$ cat config.mk
export PLATFORM = asap7
export DESIGN_NAME = video_timing_ctrl
export DESIGN_NICKNAME = d
export VERILOG_FILES = /design/src/rtl/video_timing_ctrl.sv
export SDC_FILE = /design/constraint.sdc
export NUM_CORES = 1
export LEC_CHECK = 0
export BUFFER_PORTS_ARGS = -buffer_cell BUFx3_ASAP7_75t_R
export CAP_MARGIN = 20
export CORE_AREA = 1 1 20.7 20.9
export CORNER = TC
export CTS_CLUSTER_SIZE = 30
export DETAILED_ROUTE_END_ITERATION = 16
export DIE_AREA = 0 0 21.7 21.9
export PLACE_DENSITY = 0.78
export SLEW_MARGIN = 20
export SYNTH_ARGS = -nofsm -noshare
export SYNTH_HDL_FRONTEND = slang
export SYNTH_SLANG_ARGS = --single-unit
$ cat constraint.sdc
# times in ps, capacitances in fF
create_clock -name clk -period 400 [get_ports clk]
set_input_delay 60 -clock clk [delete_from_list [all_inputs] [get_ports clk]]
set_output_delay 60 -clock clk [all_outputs]
set_load 10 [all_outputs]
$ cat src/rtl/video_timing_ctrl.sv
// -----------------------------------------------------------------------------
// video_timing_ctrl
//
// Raster timing generator. Free-running horizontal/vertical beam counters
// advance on pix_ce; registered sync/blank/border strobes are derived from the
// counter values one pix_ce cycle later. Timing comes from an "active" config
// set that is reloaded from a software-written "shadow" set only when the
// beam wraps to (0,0), so a frame is never drawn with mixed timing.
//
// Optional feature (compile-time macro VIDEO_TIMING_CTRL_LINE_IRQ_EN):
//   line-compare interrupt pulse on irq. Without the macro irq is tied low and
//   irq_line is ignored.
//
// Ports:
//   clk          sole clock
//   rst          synchronous active-high reset (overrides pix_ce and cfg_we)
//   pix_ce       pixel clock enable
//   cfg_we       shadow config write strobe
//   cfg_h        {h_sync_end, h_sync_start, h_bdr_end, h_disp}
//   cfg_v        {v_sync_end, v_sync_start, v_bdr_end, v_disp}
//   cfg_total    {v_total, h_total}
//   cfg_pol      {vsync_pol, hsync_pol}, 1 = active-high
//   irq_line     line-compare value (sampled live)
//   hsync, vsync, blank, border   registered timing strobes
//   hctr, vctr   current beam position
//   frame_start  one-clk pulse when the beam becomes (0,0)
//   irq          one-clk pulse when a line matching irq_line begins
// -----------------------------------------------------------------------------
module video_timing_ctrl #(
   parameter int unsigned HBITS = 12,
   parameter int unsigned VBITS = 12
) (
   input  logic                   clk,
   input  logic                   rst,
   input  logic                   pix_ce,
   input  logic                   cfg_we,
   input  logic [4*HBITS-1:0]     cfg_h,
   input  logic [4*VBITS-1:0]     cfg_v,
   input  logic [HBITS+VBITS-1:0] cfg_total,
   input  logic [1:0]             cfg_pol,
   input  logic [VBITS-1:0]       irq_line,
   output logic                   hsync,
   output logic                   vsync,
   output logic                   blank,
   output logic                   border,
   output logic [HBITS-1:0]       hctr,
   output logic [VBITS-1:0]       vctr,
   output logic                   frame_start,
   output logic                   irq
);

   // 640x480 reset timing
   localparam logic [4*HBITS-1:0] def_h =
      {HBITS'(752), HBITS'(656), HBITS'(648), HBITS'(640)};
   localparam logic [4*VBITS-1:0] def_v =
      {VBITS'(492), VBITS'(490), VBITS'(485), VBITS'(480)};
   localparam logic [HBITS+VBITS-1:0] def_total = {VBITS'(525), HBITS'(800)};
   localparam logic [1:0] def_pol = 2'b00;

   // ---------------------------------------------------------------------------
   // Config registers
   // ---------------------------------------------------------------------------
   logic [4*HBITS-1:0]     sh_h_q,     act_h_q;
   logic [4*VBITS-1:0]     sh_v_q,     act_v_q;
   logic [HBITS+VBITS-1:0] sh_total_q, act_total_q;
   logic [1:0]             sh_pol_q,   act_pol_q;

   // Active field decode
   logic [HBITS-1:0] h_disp, h_bdr_end, h_sync_start, h_sync_end, h_total;
   logic [VBITS-1:0] v_disp, v_bdr_end, v_sync_start, v_sync_end, v_total;

   assign h_disp       = act_h_q[0*HBITS +: HBITS];
   assign h_bdr_end    = act_h_q[1*HBITS +: HBITS];
   assign h_sync_start = act_h_q[2*HBITS +: HBITS];
   assign h_sync_end   = act_h_q[3*HBITS +: HBITS];
   assign h_total      = act_total_q[0 +: HBITS];

   assign v_disp       = act_v_q[0*VBITS +: VBITS];
   assign v_bdr_end    = act_v_q[1*VBITS +: VBITS];
   assign v_sync_start = act_v_q[2*VBITS +: VBITS];
   assign v_sync_end   = act_v_q[3*VBITS +: VBITS];
   assign v_total      = act_total_q[HBITS +: VBITS];

   // ---------------------------------------------------------------------------
   // Beam counters
   // ---------------------------------------------------------------------------
   logic [HBITS-1:0] hctr_q, hctr_d;
   logic [VBITS-1:0] vctr_q, vctr_d;
   logic [HBITS-1:0] h_last;
   logic [VBITS-1:0] v_last;
   logic             h_wrap, v_wrap, frame_wrap;

   // Totals below 2 are clamped to 2 so the counters always move.
   assign h_last = (h_total < HBITS'(2)) ? HBITS'(1) : h_total - HBITS'(1);
   assign v_last = (v_total < VBITS'(2)) ? VBITS'(1) : v_total - VBITS'(1);

   // Active timing only changes at (0,0), so the counters cannot overshoot;
   // >= still guarantees recovery if they ever did.
   assign h_wrap     = (hctr_q >= h_last);
   assign v_wrap     = (vctr_q >= v_last);
   assign frame_wrap = h_wrap && v_wrap;

   always_comb begin
      hctr_d = hctr_q + HBITS'(1);
      vctr_d = vctr_q;
      if (h_wrap) begin
         hctr_d = '0;
         vctr_d = v_wrap ? '0 : vctr_q + VBITS'(1);
      end
   end

   // ---------------------------------------------------------------------------
   // Timing strobes, decoded from the current (pre-increment) position
   // ---------------------------------------------------------------------------
   logic in_disp, in_bdr, in_hsync, in_vsync;
   logic hsync_d, vsync_d, blank_d, border_d;

   always_comb begin
      in_disp  = (hctr_q < h_disp) && (vctr_q < v_disp);
      in_bdr   = (hctr_q < h_bdr_end) && (vctr_q < v_bdr_end) && !in_disp;
      in_hsync = (hctr_q >= h_sync_start) && (hctr_q < h_sync_end);
      in_vsync = (vctr_q >= v_sync_start) && (vctr_q < v_sync_end);
      hsync_d  = in_hsync ? act_pol_q[0] : ~act_pol_q[0];
      vsync_d  = in_vsync ? act_pol_q[1] : ~act_pol_q[1];
      blank_d  = !in_disp;
      border_d = in_bdr;
   end

   logic hsync_q, vsync_q, blank_q, border_q, frame_start_q;

   always_ff @(posedge clk) begin
      if (rst) begin
         sh_h_q        <= def_h;
         sh_v_q        <= def_v;
         sh_total_q    <= def_total;
         sh_pol_q      <= def_pol;
         act_h_q       <= def_h;
         act_v_q       <= def_v;
         act_total_q   <= def_total;
         act_pol_q     <= def_pol;
         hctr_q        <= '0;
         vctr_q        <= '0;
         hsync_q       <= ~def_pol[0];
         vsync_q       <= ~def_pol[1];
         blank_q       <= 1'b1;
         border_q      <= 1'b0;
         frame_start_q <= 1'b0;
      end else begin
         frame_start_q <= 1'b0;
         if (cfg_we) begin
            sh_h_q     <= cfg_h;
            sh_v_q     <= cfg_v;
            sh_total_q <= cfg_total;
            sh_pol_q   <= cfg_pol;
         end
         if (pix_ce) begin
            hctr_q        <= hctr_d;
            vctr_q        <= vctr_d;
            hsync_q       <= hsync_d;
            vsync_q       <= vsync_d;
            blank_q       <= blank_d;
            border_q      <= border_d;
            frame_start_q <= frame_wrap;
            // Non-blocking semantics: a cfg_we on this same edge is not yet
            // visible, so the previous shadow contents are taken.
            if (frame_wrap) begin
               act_h_q     <= sh_h_q;
               act_v_q     <= sh_v_q;
               act_total_q <= sh_total_q;
               act_pol_q   <= sh_pol_q;
            end
         end
      end
   end

   // ---------------------------------------------------------------------------
   // Optional line-compare interrupt
   // ---------------------------------------------------------------------------
`ifdef VIDEO_TIMING_CTRL_LINE_IRQ_EN
   logic irq_q;

   always_ff @(posedge clk) begin
      if (rst) begin
         irq_q <= 1'b0;
      end else begin
         irq_q <= pix_ce && h_wrap && (vctr_d == irq_line);
      end
   end

   assign irq = irq_q;
`else
   logic unused_irq_line;
   assign unused_irq_line = ^irq_line;
   assign irq = 1'b0;
`endif

   assign hsync       = hsync_q;
   assign vsync       = vsync_q;
   assign blank       = blank_q;
   assign border      = border_q;
   assign hctr        = hctr_q;
   assign vctr        = vctr_q;
   assign frame_start = frame_start_q;

endmodule

==> summary.txt, run 1 <==
Run status
  • Status: finished, violations left
  • Failing checks: setup timing

STA
  • Clock Skews: between 10 and 15 ps
  • Period minus WS final: about 480 ps
  • Worst Tran Pin Value: around 220 ps
  • Setup violators final: 147
  • Max transition margin: 0.324
  • Maximum clock frequency: roughly 2100 MHz
  • Final hold vios: 0
  • Pins over their slew limit: 0
  • Fin crit share: 1.20
  • Worst setup margin: -79.0 ps
  • RSZ-0062 raised after global routing: true

Clock network
  • CTS tree: built
  • CTS buffer count: 34
  • Latest clock arrival within the worst-skew pair: about 98 ps
  • Clk slew on worst S/H paths: between 15 and 20 ps
  • Clock root buffer: BUFx4
  • Clk buf depth: 3
  • Htree depth: 2
  • Num Clock Sinks: ~270

Floorplan
  • Die area: approximately 480 sq um
  • Core Area: approximately 390 sq um
  • Starting density of the core: 0.535
  • Die span in x: 21.7 um
  • IO Pins: 168
  • Die height: roughly 22 um
  • Row count: 73

Worst setup path
  • Worst-path fanout max: 23
  • Crit path to: act_v_q[20]
  • CP arrival: about 560 ps
  • CP Capture Type: flop
  • Reg2Reg Setup Slack: -79 ps
  • Worst Path Required: 481 ps
  • Reg2Reg Launch Point: act_total_q[2]
  • Worst r2r dst: act_v_q[20]
  • CP Class: flop to flop
  • Register-to-Register Path Depth: 11
  • Type of origin of the critical path: flop
  • Setup crit start: act_total_q[2]

Worst hold path
  • Hold path startpoint: cfg_v[42]
  • Min-delay worst type: primary input to flop

Routing
  • DR iter-0 viols: roughly 370
  • WL final: 4790 um
  • Routed via count: around 16000
  • Avg WL per Cell: ~2.3 um
  • Post-DR vias/cell: 7.68
  • DRT Pass-1 Iters: 4
  • Routed Antenna Nets: 0
  • Residual DRC: 0

Power and ir drop
  • Max VDD drop: roughly 0.0024 V
  • Static leakage: 275 nW
  • Pwr Density: around 6600 nW/um^2

Yosys
  • Synthesized Nets: 1718
  • Fraction of registers with async set/reset: 0
  • Syn Inst Count: ~1600
  • FF+latch count, synth: roughly 270
  • Synthesized cell area: roughly 210 sq um
  • Ys Warns: 1
  • Sequential share of the synthesized area: 0.384
  • Post-synthesis average cell area: approximately 0.13 sq um
  • Unique masters post-synth: 46
  • Most used DFF post-synth: DFFHQNx1

Placed design
  • Placer Congestion: around 0.58
  • Buffers on Ports: 154
  • Post-Place Cells: about 1900
  • DP Wirelength: roughly 3200 um

Finish
  • Most frequent cells in the layout: DFFHQNx1, BUFx3, NAND2x1
  • Commonest non-fill, non-tap cell in the layout: DFFHQNx1
  • Ant diodes: 0
  • Final Util: 0.652
  • Non-Filler Instances: roughly 2100
  • Area delta synth->final: 21.9%
  • Nets: just over 2000
  • Layout cell share with drive strength beyond 1: 0.480

Flow run
  • Max-cap viol count: 0

Global route
  • GR Util All Layers: 0.114
  • GRT overflow: 0
  • Global-route wire length before repair: 7200 um
  • Largest net degree at the start of global routing: 74
  • Vias in the first global route: ~14000
[worst min-delay path by stage]
stage,to,cells past startpoint
after floorplan,act_total_q[0],1
after global placement,act_v_q[10],1
after detailed placement,act_v_q[37],1
after CTS,sh_v_q[8],3
after global routing,sh_h_q[28],3
final,sh_v_q[42],3
[worst max-delay path: stages (launching register included)]
cell and delay, ps:
DFFHQNx1 64, AND4x1 45, AND4x2 47, AND3x4 31
NOR3x1 16, OR5x1 48, OR3x1 33, OA211x2 55
NOR2x2 29, BUFx6f 29, BUFx12f 26, OA21x2 26
[through the flow]
step                      setup TNS [ps]  hold WS (ps)  area [sq um]  setup WS, ps  total power, mW
after floorplan                    -7877          57.1           208         -59.8            0.966
after global placement             -9670          58.3           228         -82.1             1.01
after detailed placement          -10338          58.6           228         -85.8             1.01
after CTS                          -7755         0.155           244         -65.4             1.66
after global routing              -10706        0.0969           252         -82.8             1.71
final                              -9761          8.19           252         -79.0             1.67
[routing by layer]
metal  global-route usage  up-vias  wire length, um
M1                      -     6208                -
M3                  0.228      969             2360
M7                      0        -                0
M4                 0.0271      148              486
M2                  0.275     8689             1810
M6                      0        0                0
M5                 0.0255        0              135
[registers in the layout, summed over array words and instances (netlist names)]
register / count
act_h_q: 48
act_v_q: 48
sh_h_q: 48
sh_v_q: 48
act_total_q: 24
sh_total_q: 24
hctr: 12
vctr: 12
act_pol_q: 2
sh_pol_q: 2
blank: 1
border: 1
frame_start: 1
hsync: 1
vsync: 1
[final cells by class]
type / instances / area [sq um]
Sequential cell: 273 / 79.6
Clock buffer: 57 / 8.27
Inverter: 155 / 6.91
Timing Repair Buffer: 435 / 42.5
Fill cell: 1847 / 135
Tie cell: 1 / 0.0437
Multi-Input combinational cell: 1017 / 111
Tap cell: 146 / 4.26
[cell usage after synthesis, drive strengths merged, types with 18 or more instances]
| cell | number | area (sq um) |
|---|---|---|
| OR2 | 62 | 5.42 |
| OAI21 | 20 | 2.33 |
| NAND2 | 199 | 17.4 |
| OA21 | 117 | 11.9 |
| DFFHQN | 273 | 79.6 |
| AND3 | 41 | 3.70 |
| AO21 | 85 | 7.44 |
| INV | 155 | 6.78 |
| AND2 | 27 | 2.36 |
| XNOR2 | 18 | 2.89 |
| BUF | 137 | 10.7 |
| OA211 | 139 | 16.2 |
| AOI211 | 53 | 9.27 |
| MAJ | 27 | 3.54 |
| OR4 | 49 | 5.00 |
| OR3 | 59 | 5.16 |
[kinds of logic after synthesis]
family	Yosys count	synth area share
adders and majority gates	27	0.0171
and+or+nand+nor	486	0.218
other	1	0.000211
AOI/OAI and AO/OA	480	0.280
DFF	273	0.384
buffers and inverters	292	0.0844
xor gates and xnor gates	21	0.0163
[timing repair]
action | in CTS | in global routing
setup endpoints to repair | 147 | 147
resized for setup | 17 | 59
cloned | 6 | 16
pin swaps | 11 | 50
hold buffers | 81 | 38
endpoints found under the hold margin | 81 | 38
setup buffers | 4 | 10
[power by group]
group	switching [mW]	internal, mW	leakage, nW	total (mW)
clock	0.285	0.380	10.8	0.665
combinational	0.0675	0.0825	204	0.150
sequential	0.0191	0.834	60.2	0.854
total	0.371	1.30	275	1.67
Note: power is estimated with default switching activity, not from simulation.
==> inputs of run 2 (changes only) <==
--- a/config.mk
+++ b/config.mk
@@ -19 +19,2 @@
 export SYNTH_SLANG_ARGS = --single-unit
+export TNS_END_PERCENT = 1
==> constraint.sdc (replaced) <==
# times in ps, capacitances in fF
create_clock -name clk -period 400 [get_ports clk]
set_input_delay 20 -clock clk [delete_from_list [all_inputs] [get_ports clk]]
set_output_delay 20 -clock clk [all_outputs]
set_load 10 [all_outputs]
==> run 2 against run 1 <==
The run still ends with setup timing unresolved. Worst setup slack improved by 6.0 ps. Sequential power about the same. Global-route usage increased by 0.98 points. First-iteration DRC count increased by 7.6%. Clock-buffer cell count is the same. Via count up 7.1%. Non-clock buffer count rose by 286. Clock power is 2% lower. Cell count up 14%. Die area stayed put. Design area grew 6.9%. Maximum frequency up 1.3%. Critical path type unchanged. Largest cell class unchanged. Highest routed layer is now M6.
==> summary.txt, run 2 (synthesized netlist as in run 1, its figures left out) <==
Finish
  • Commonest non-fill, non-tap cell in the layout: BUFx2
  • Final instance area: 270 sq um
  • Non-Filler Instances: about 2400
  • Nets: 2338
  • Fillers: roughly 1700
  • Ant diodes: 0
  • Multi-input gate area: around 110 sq um
  • Layout cell share with drive strength beyond 1: 0.545
  • Final Util: 0.696
  • Most frequent cells in the layout: BUFx2, DFFHQNx1, BUFx3
  • Area delta synth->final: 30.3%
  • Area occupied by registers: between 70 and 80 sq um

Floorplan
  • Starting density of the core: 0.535
  • Die span in x: roughly 22 um
  • Core Area: 387 sq um
  • Row count: 73
  • IO Pins: ~170
  • Die area: approximately 480 sq um
  • Die height: about 22 um

Worst setup path
  • Worst-path fanout max: 9
  • Slowest Stage Delay on Critical Path: ~63 ps
  • CP arrival: 560 ps
  • Worst Path Required: ~490 ps
  • Critical path buffer and inverter count: 2
  • Top Family by Delay on Critical Path: simple AND/OR/NAND/NOR gates
  • CP Capture Type: flop
  • Worst path slowest cell: DFFHQNx1
  • CP Class: flop to flop
  • Type of origin of the critical path: flop
  • Reg2Reg Setup Slack: -73 ps
  • CP Cell Sequence: AND4x1 -> AND4x2 -> AND3x4 -> NOR3x2 -> OR5x1 -> OR3x1 -> OA211x2 -> BUFx6f -> BUFx12f -> OR3x1 -> OA211x2

Clock network
  • Htree depth: 2
  • Num Clock Sinks: 273
  • Clk slew on worst S/H paths: about 16 ps
  • Clock root buffer: BUFx4
  • CTS tree: built
  • CTS buffer count: 34
  • Latest clock arrival within the worst-skew pair: roughly 99 ps
  • Clk buf depth: 3

Run status
  • Failing checks: setup timing
  • Status: finished, violations left

Routing
  • WL final: about 5100 um
  • Post-DR vias/cell: 7.24
  • Residual DRC: 0
  • Routed via count: roughly 17000
  • Avg WL per Cell: ~2.1 um
  • DRT Pass-1 Iters: 4
  • Routed Antenna Nets: 0
  • DR iter-0 viols: 396

STA
  • Worst Tran Pin Value: 165 ps
  • Clock Skews: a little under 9 ps
  • Pins over their slew limit: 0
  • Worst setup margin: -73.0 ps
  • Maximum clock frequency: around 2100 MHz
  • Fin crit share: 1.18
  • Period minus WS final: around 470 ps
  • Max transition margin: 0.485
  • RSZ-0062 raised after global routing: true
  • Final hold vios: 0
  • Setup violators final: between 100 and 150

Global route
  • GR Util All Layers: 0.124
  • Largest net degree at the start of global routing: between 80 and 90
  • M3 GRT Util: 0.256
  • GRT overflow: 0
  • M4 usage: 0.0329
  • Global-route wire length before repair: a little under 8000 um
  • Vias in the first global route: ~16000
  • Global Route M2 Usage: 0.288
  • Layer with the highest usage: M2

Placed design
  • DP Wirelength: about 3200 um
  • Buffers on Ports: roughly 150
  • Placed Area: 229 sq um
  • Placer Congestion: around 0.63
  • Post-Place Cells: between 1500 and 2000

Power and ir drop
  • Static leakage: around 290 nW
  • Max VDD drop: approximately 0.0024 V
  • Pwr Density: 6340 nW/um^2

Worst hold path
  • Min-delay worst type: primary input to flop

Flow run
  • Max-cap viol count: 0
## run 2: changes by cell type in the layout (fill, tap and decap cells not counted), moves of 4 or more
cell / before / now
BUFx2: 131 / 419
BUFx6f: 23 / 27
BUFx12f: 19 / 6
BUFx4f: 8 / 13
BUFx3: 261 / 271
## run 2: through the flow
stage	setup slack (ps)	hold slack (ps)	TNS, ps	power [mW]
CTS	-57.5	0.00366	-7167	1.70
global placement	-53.0	54.1	-6025	1.00
finish	-73.0	6.50	-9586	1.71
detailed placement	-58.4	54.2	-6496	1.01
global route	-78.3	-0.241	-10363	1.75
floorplan	-59.8	39.1	-8125	0.966
## run 2: final timing paths
check | start | endpoint | cells after the start
min | cfg_pol[1] | sh_pol_q[1] | 5
max reg2reg | act_total_q[1] | act_v_q[21] | 11
max | act_total_q[1] | act_v_q[21] | 11
min reg2reg | sh_h_q[1] | act_h_q[1] | 1
## run 2: metal layers
layer / vias to the layer above / wire, um
M5: 2 / 138
M1: 6769 / -
M3: 1044 / 2530
M2: 9172 / 1880
M7: - / 0
M4: 162 / 515
M6: 0 / 2
## run 2: report_power, final
part	total (mW)	switching, mW	leakage (nW)	internal, mW
combinational	0.203	0.0826	216	0.120
clock	0.655	0.292	10.4	0.363
sequential	0.854	0.0197	60.1	0.834
total	1.71	0.394	287	1.32
## run 2: area by class of cell
cell class                 count  area share
clock buffer                  57      0.0296
tie                            1    0.000162
clock inverter                 2    0.000540
inverter                     155      0.0254
multi-input combinational   1014       0.409
sequential                   273       0.295
tap                          146      0.0158
timing repair buffer         721       0.225
## run 2: worst min-delay path, cell delays in order
cell,delay (ps)
BUFx2,15
BUFx3,16
BUFx2,17
OA211x2,29
BUFx2,19
## run 2: repair_timing
action | CTS | global route
gates resized for setup | 14 | 14
hold endpoints to repair | 131 | 25
setup endpoints to repair | 147 | 147
cloned | 2 | 2
setup buffers | 4 | 4
pin swaps | 5 | 17
hold buffers | 386 | 20
==> inputs of run 3 (changes only) <==
ABC_AREA = 1   (was unset)
CELL_PAD_IN_SITES_DETAIL_PLACEMENT = 0   (was unset)
CELL_PAD_IN_SITES_GLOBAL_PLACEMENT = 2   (was unset)
CORE_AREA = 1 1 27.1 27.3   (was 1 1 20.7 20.9)
DIE_AREA = 0 0 28.1 28.3   (was 0 0 21.7 21.9)
PLACE_DENSITY = unset   (was 0.78)
PLACE_DENSITY_LB_ADDON = 0.1   (was unset)
==> run 3 against run 2 <==
The run still ends with setup timing unresolved. First-iteration DRC count shrank 45%. Power up 5.5%. Synthesized cell count up 20%. Sequential share of layout area shrank 4.4 points. Clock-buffer cell count fell by 29. Non-clock buffer count rose by 94. Highest routed layer unchanged.
==> summary.txt, run 3 <==
Power and ir drop
  • Psw: ~0.44 mW
  • Combinational share of power: 0.139
  • Static leakage: between 300 and 400 nW
  • Internal power: about 1.4 mW
  • Sequential power share: 0.468
  • Pwr Density: roughly 5700 nW/um^2
  • Clock power share: 0.393
  • Max VDD drop: approximately 0.0039 V
  • Total Power: between 1.5 and 2 mW
  • Sw Ratio: 0.244

Placed design
  • Placer Congestion: between 0.5 and 0.6
  • Placed Area: 271 sq um
  • Post-Place Cells: 2329
  • Buffers on Ports: ~150
  • DP Wirelength: around 4500 um

Global route
  • Layer with the highest usage: M2
  • Global-route wire length before repair: 9470 um
  • GRT overflow: 0
  • GR Util All Layers: 0.0930
  • M3 GRT Util: 0.209
  • Vias in the first global route: roughly 18000
  • M4 usage: 0.0147
  • Global Route M2 Usage: 0.211
  • Largest net degree at the start of global routing: slightly below 70

Yosys
  • Synthesized cell area: 243 sq um
  • XOR/XNOR Fraction of Synth Area: 0.0377
  • Largest cells by area after synthesis: DFFHQNx1, NAND3x1, OAI21x1, AOI21x1, OA21x2
  • FF+latch count, synth: about 270
  • Synth top cells by count: INVx1, DFFHQNx1, OAI21x1
  • Area share of and/or/nand/nor cells after synthesis: 0.229
  • Synthesized Nets: 2034
  • Yosys top cell area share: 0.328
  • Post-synth top area cell: DFFHQNx1
  • Fraction of registers with async set/reset: 0
  • Largest family of logic cells by synthesized area: compound AO/OA/AOI/OAI gates
  • Ys Warns: 1
  • Sequential share of the synthesized area: 0.328
  • Post-synthesis average cell area: 0.128 sq um
  • Syn Inst Count: between 1500 and 2000
  • Compound-cell area share of the yosys netlist: 0.290
  • Unique masters post-synth: 34
  • Most used DFF post-synth: DFFHQNx1
  • Most frequent cell after synthesis: INVx1
  • Adder and majority cell fraction of the synthesized area: 0.0114

Worst setup path
  • Reg2Reg Setup Slack: -24 ps
  • CP arrival: approximately 500 ps
  • Critical path buffer and inverter count: 4
  • Worst path slowest cell: DFFHQNx1
  • CP Capture Type: flop
  • CP dominant cell by count: AOI21x1
  • Worst-path fanout max: 18
  • Type of origin of the critical path: flop
  • CP Class: flop to flop
  • CP Cell Sequence: BUFx3 -> NAND2x1 -> NOR2x1 -> NAND2x1 -> BUFx3 -> AOI21x1 -> XOR2x2 -> NAND2x2 -> NOR3x1 -> OAI21x1 -> AOI21x1 -> BUFx6f -> BUFx24 -> NAND3x1 -> AOI21x1
  • Slowest Stage Delay on Critical Path: around 61 ps
  • Top Family by Delay on Critical Path: buffers and inverters
  • Worst Path Required: 466 ps

Clock network
  • CTS buffer count: 18
  • CTS tree: built
  • Clk buf depth: 3
  • Clk slew on worst S/H paths: slightly below 20 ps
  • Num Clock Sinks: approximately 270
  • Htree depth: 1
  • Clock root buffer: BUFx8
  • Latest clock arrival within the worst-skew pair: 90 ps

Routing
  • Avg WL per Cell: roughly 2.2 um
  • M2 wire length: between 2000 and 2500 um
  • M4 wire len: roughly 270 um
  • Routed Antenna Nets: 0
  • Routed via count: around 18000
  • Residual DRC: 0
  • DRT Pass-1 Iters: 4
  • WL final: 6140 um
  • DR WL M3: 3240 um
  • DR iter-0 viols: 217
  • Post-DR vias/cell: 6.46

Finish
  • Non-Filler Instances: roughly 2800
  • Ant diodes: 0
  • Commonest non-fill, non-tap cell in the layout: BUFx2
  • Area occupied by registers: around 80 sq um
  • Final instance area: ~320 sq um
  • Fillers: roughly 3700
  • Area delta synth->final: 30.4%
  • Most frequent cells in the layout: BUFx2, INVx1, DFFHQNx1
  • Multi-input gate area: roughly 140 sq um
  • Layout cell share with drive strength beyond 1: 0.440
  • Nets: approximately 2700

STA
  • Final hold vios: 0
  • Max transition margin: 0.367
  • Clock Skews: around 10 ps
  • Worst setup margin: -23.5 ps
  • Pins over their slew limit: 0
  • Maximum clock frequency: approximately 2400 MHz
  • Hold_ws: 1.18 ps
  • Setup violators final: roughly 140
  • RSZ-0062 raised after global routing: true
  • Period minus WS final: roughly 420 ps
  • Worst Tran Pin Value: 203 ps
  • Fin crit share: 1.06

Floorplan
  • Row count: 97
  • Die span in x: 28.1 um
  • Core Area: about 700 sq um
  • IO Pins: 168
  • Die area: 795 sq um
  • Starting density of the core: 0.356
  • Die height: about 28 um

Run status
  • Status: finished, violations left
  • Failing checks: setup timing

Worst hold path
  • Min-delay worst type: primary input to flop

Flow run
  • Max-cap viol count: 0
run 3: path summary, 6_finish.rpt:
path                                     start     endpoint  depth (start not counted)
worst max-delay path            act_total_q[2]   act_h_q[4]                         15
worst min-delay path                 cfg_h[20]   sh_h_q[20]                          5
worst min register to register     act_h_q[24]  act_h_q[24]                          3
worst max register to register  act_total_q[2]   act_h_q[4]                         15
run 3: power by group through the flow:
| stage | logic [mW] | registers, mW | clock network (mW) |
|---|---|---|---|
| final | 0.251 | 0.845 | 0.709 |
| after global routing | 0.264 | 0.845 | 0.745 |
| after CTS | 0.250 | 0.846 | 0.720 |
| after detailed placement | 0.166 | 0.872 | 0 |
| after global placement | 0.166 | 0.872 | 0 |
| after floorplan | 0.119 | 0.870 | 0 |
run 3: metrics by stage:
stage / setup slack [ps] / utilization / setup TNS (ps)
detailed placement: -20.8 / 0.398 / -1871
floorplan: -7.59 / - / -820
global placement: -17.5 / 0.398 / -1274
CTS: -21.9 / 0.463 / -2042
finish: -23.5 / 0.464 / -2386
global route: -40.9 / 0.464 / -4920
run 3: cells by family after synthesis:
group	after synthesis
other cells	1
xor+xnor	57
simple gates	462
flops	273
compound gates	625
fa+ha+maj	21
buf+inv	457
run 3: layer usage:
metal / share of wire / vias to the layer above
M1: - / 7552
M2: 0.41 / 10212
M3: 0.53 / 500
M4: 0.043 / 124
M5: 0.022 / 4
M6: 0.0011 / 0
M7: 0 / -
run 3: final cells by class:
cell class | instances | area share
clock buffer | 28 | 0.0233
clock inverter | 4 | 0.00198
inverter | 318 | 0.0442
multi-input combinational | 1165 | 0.438
sequential | 273 | 0.251
tap | 243 | 0.0224
tie | 1 | 0.000138
timing repair buffer | 815 | 0.219
run 3: what timing repair did:
action	CTS	global route
pin swaps	13	3
endpoints found under the setup margin	146	147
endpoints found under the hold margin	162	8
setup buffers	2	3
gates resized for setup	26	6
hold buffers	473	8
run 3: worst min-delay path, stage by stage:
cell    delay (ps)
BUFx2           15
BUFx3           16
BUFx2           17
OA21x2          22
BUFx2           17
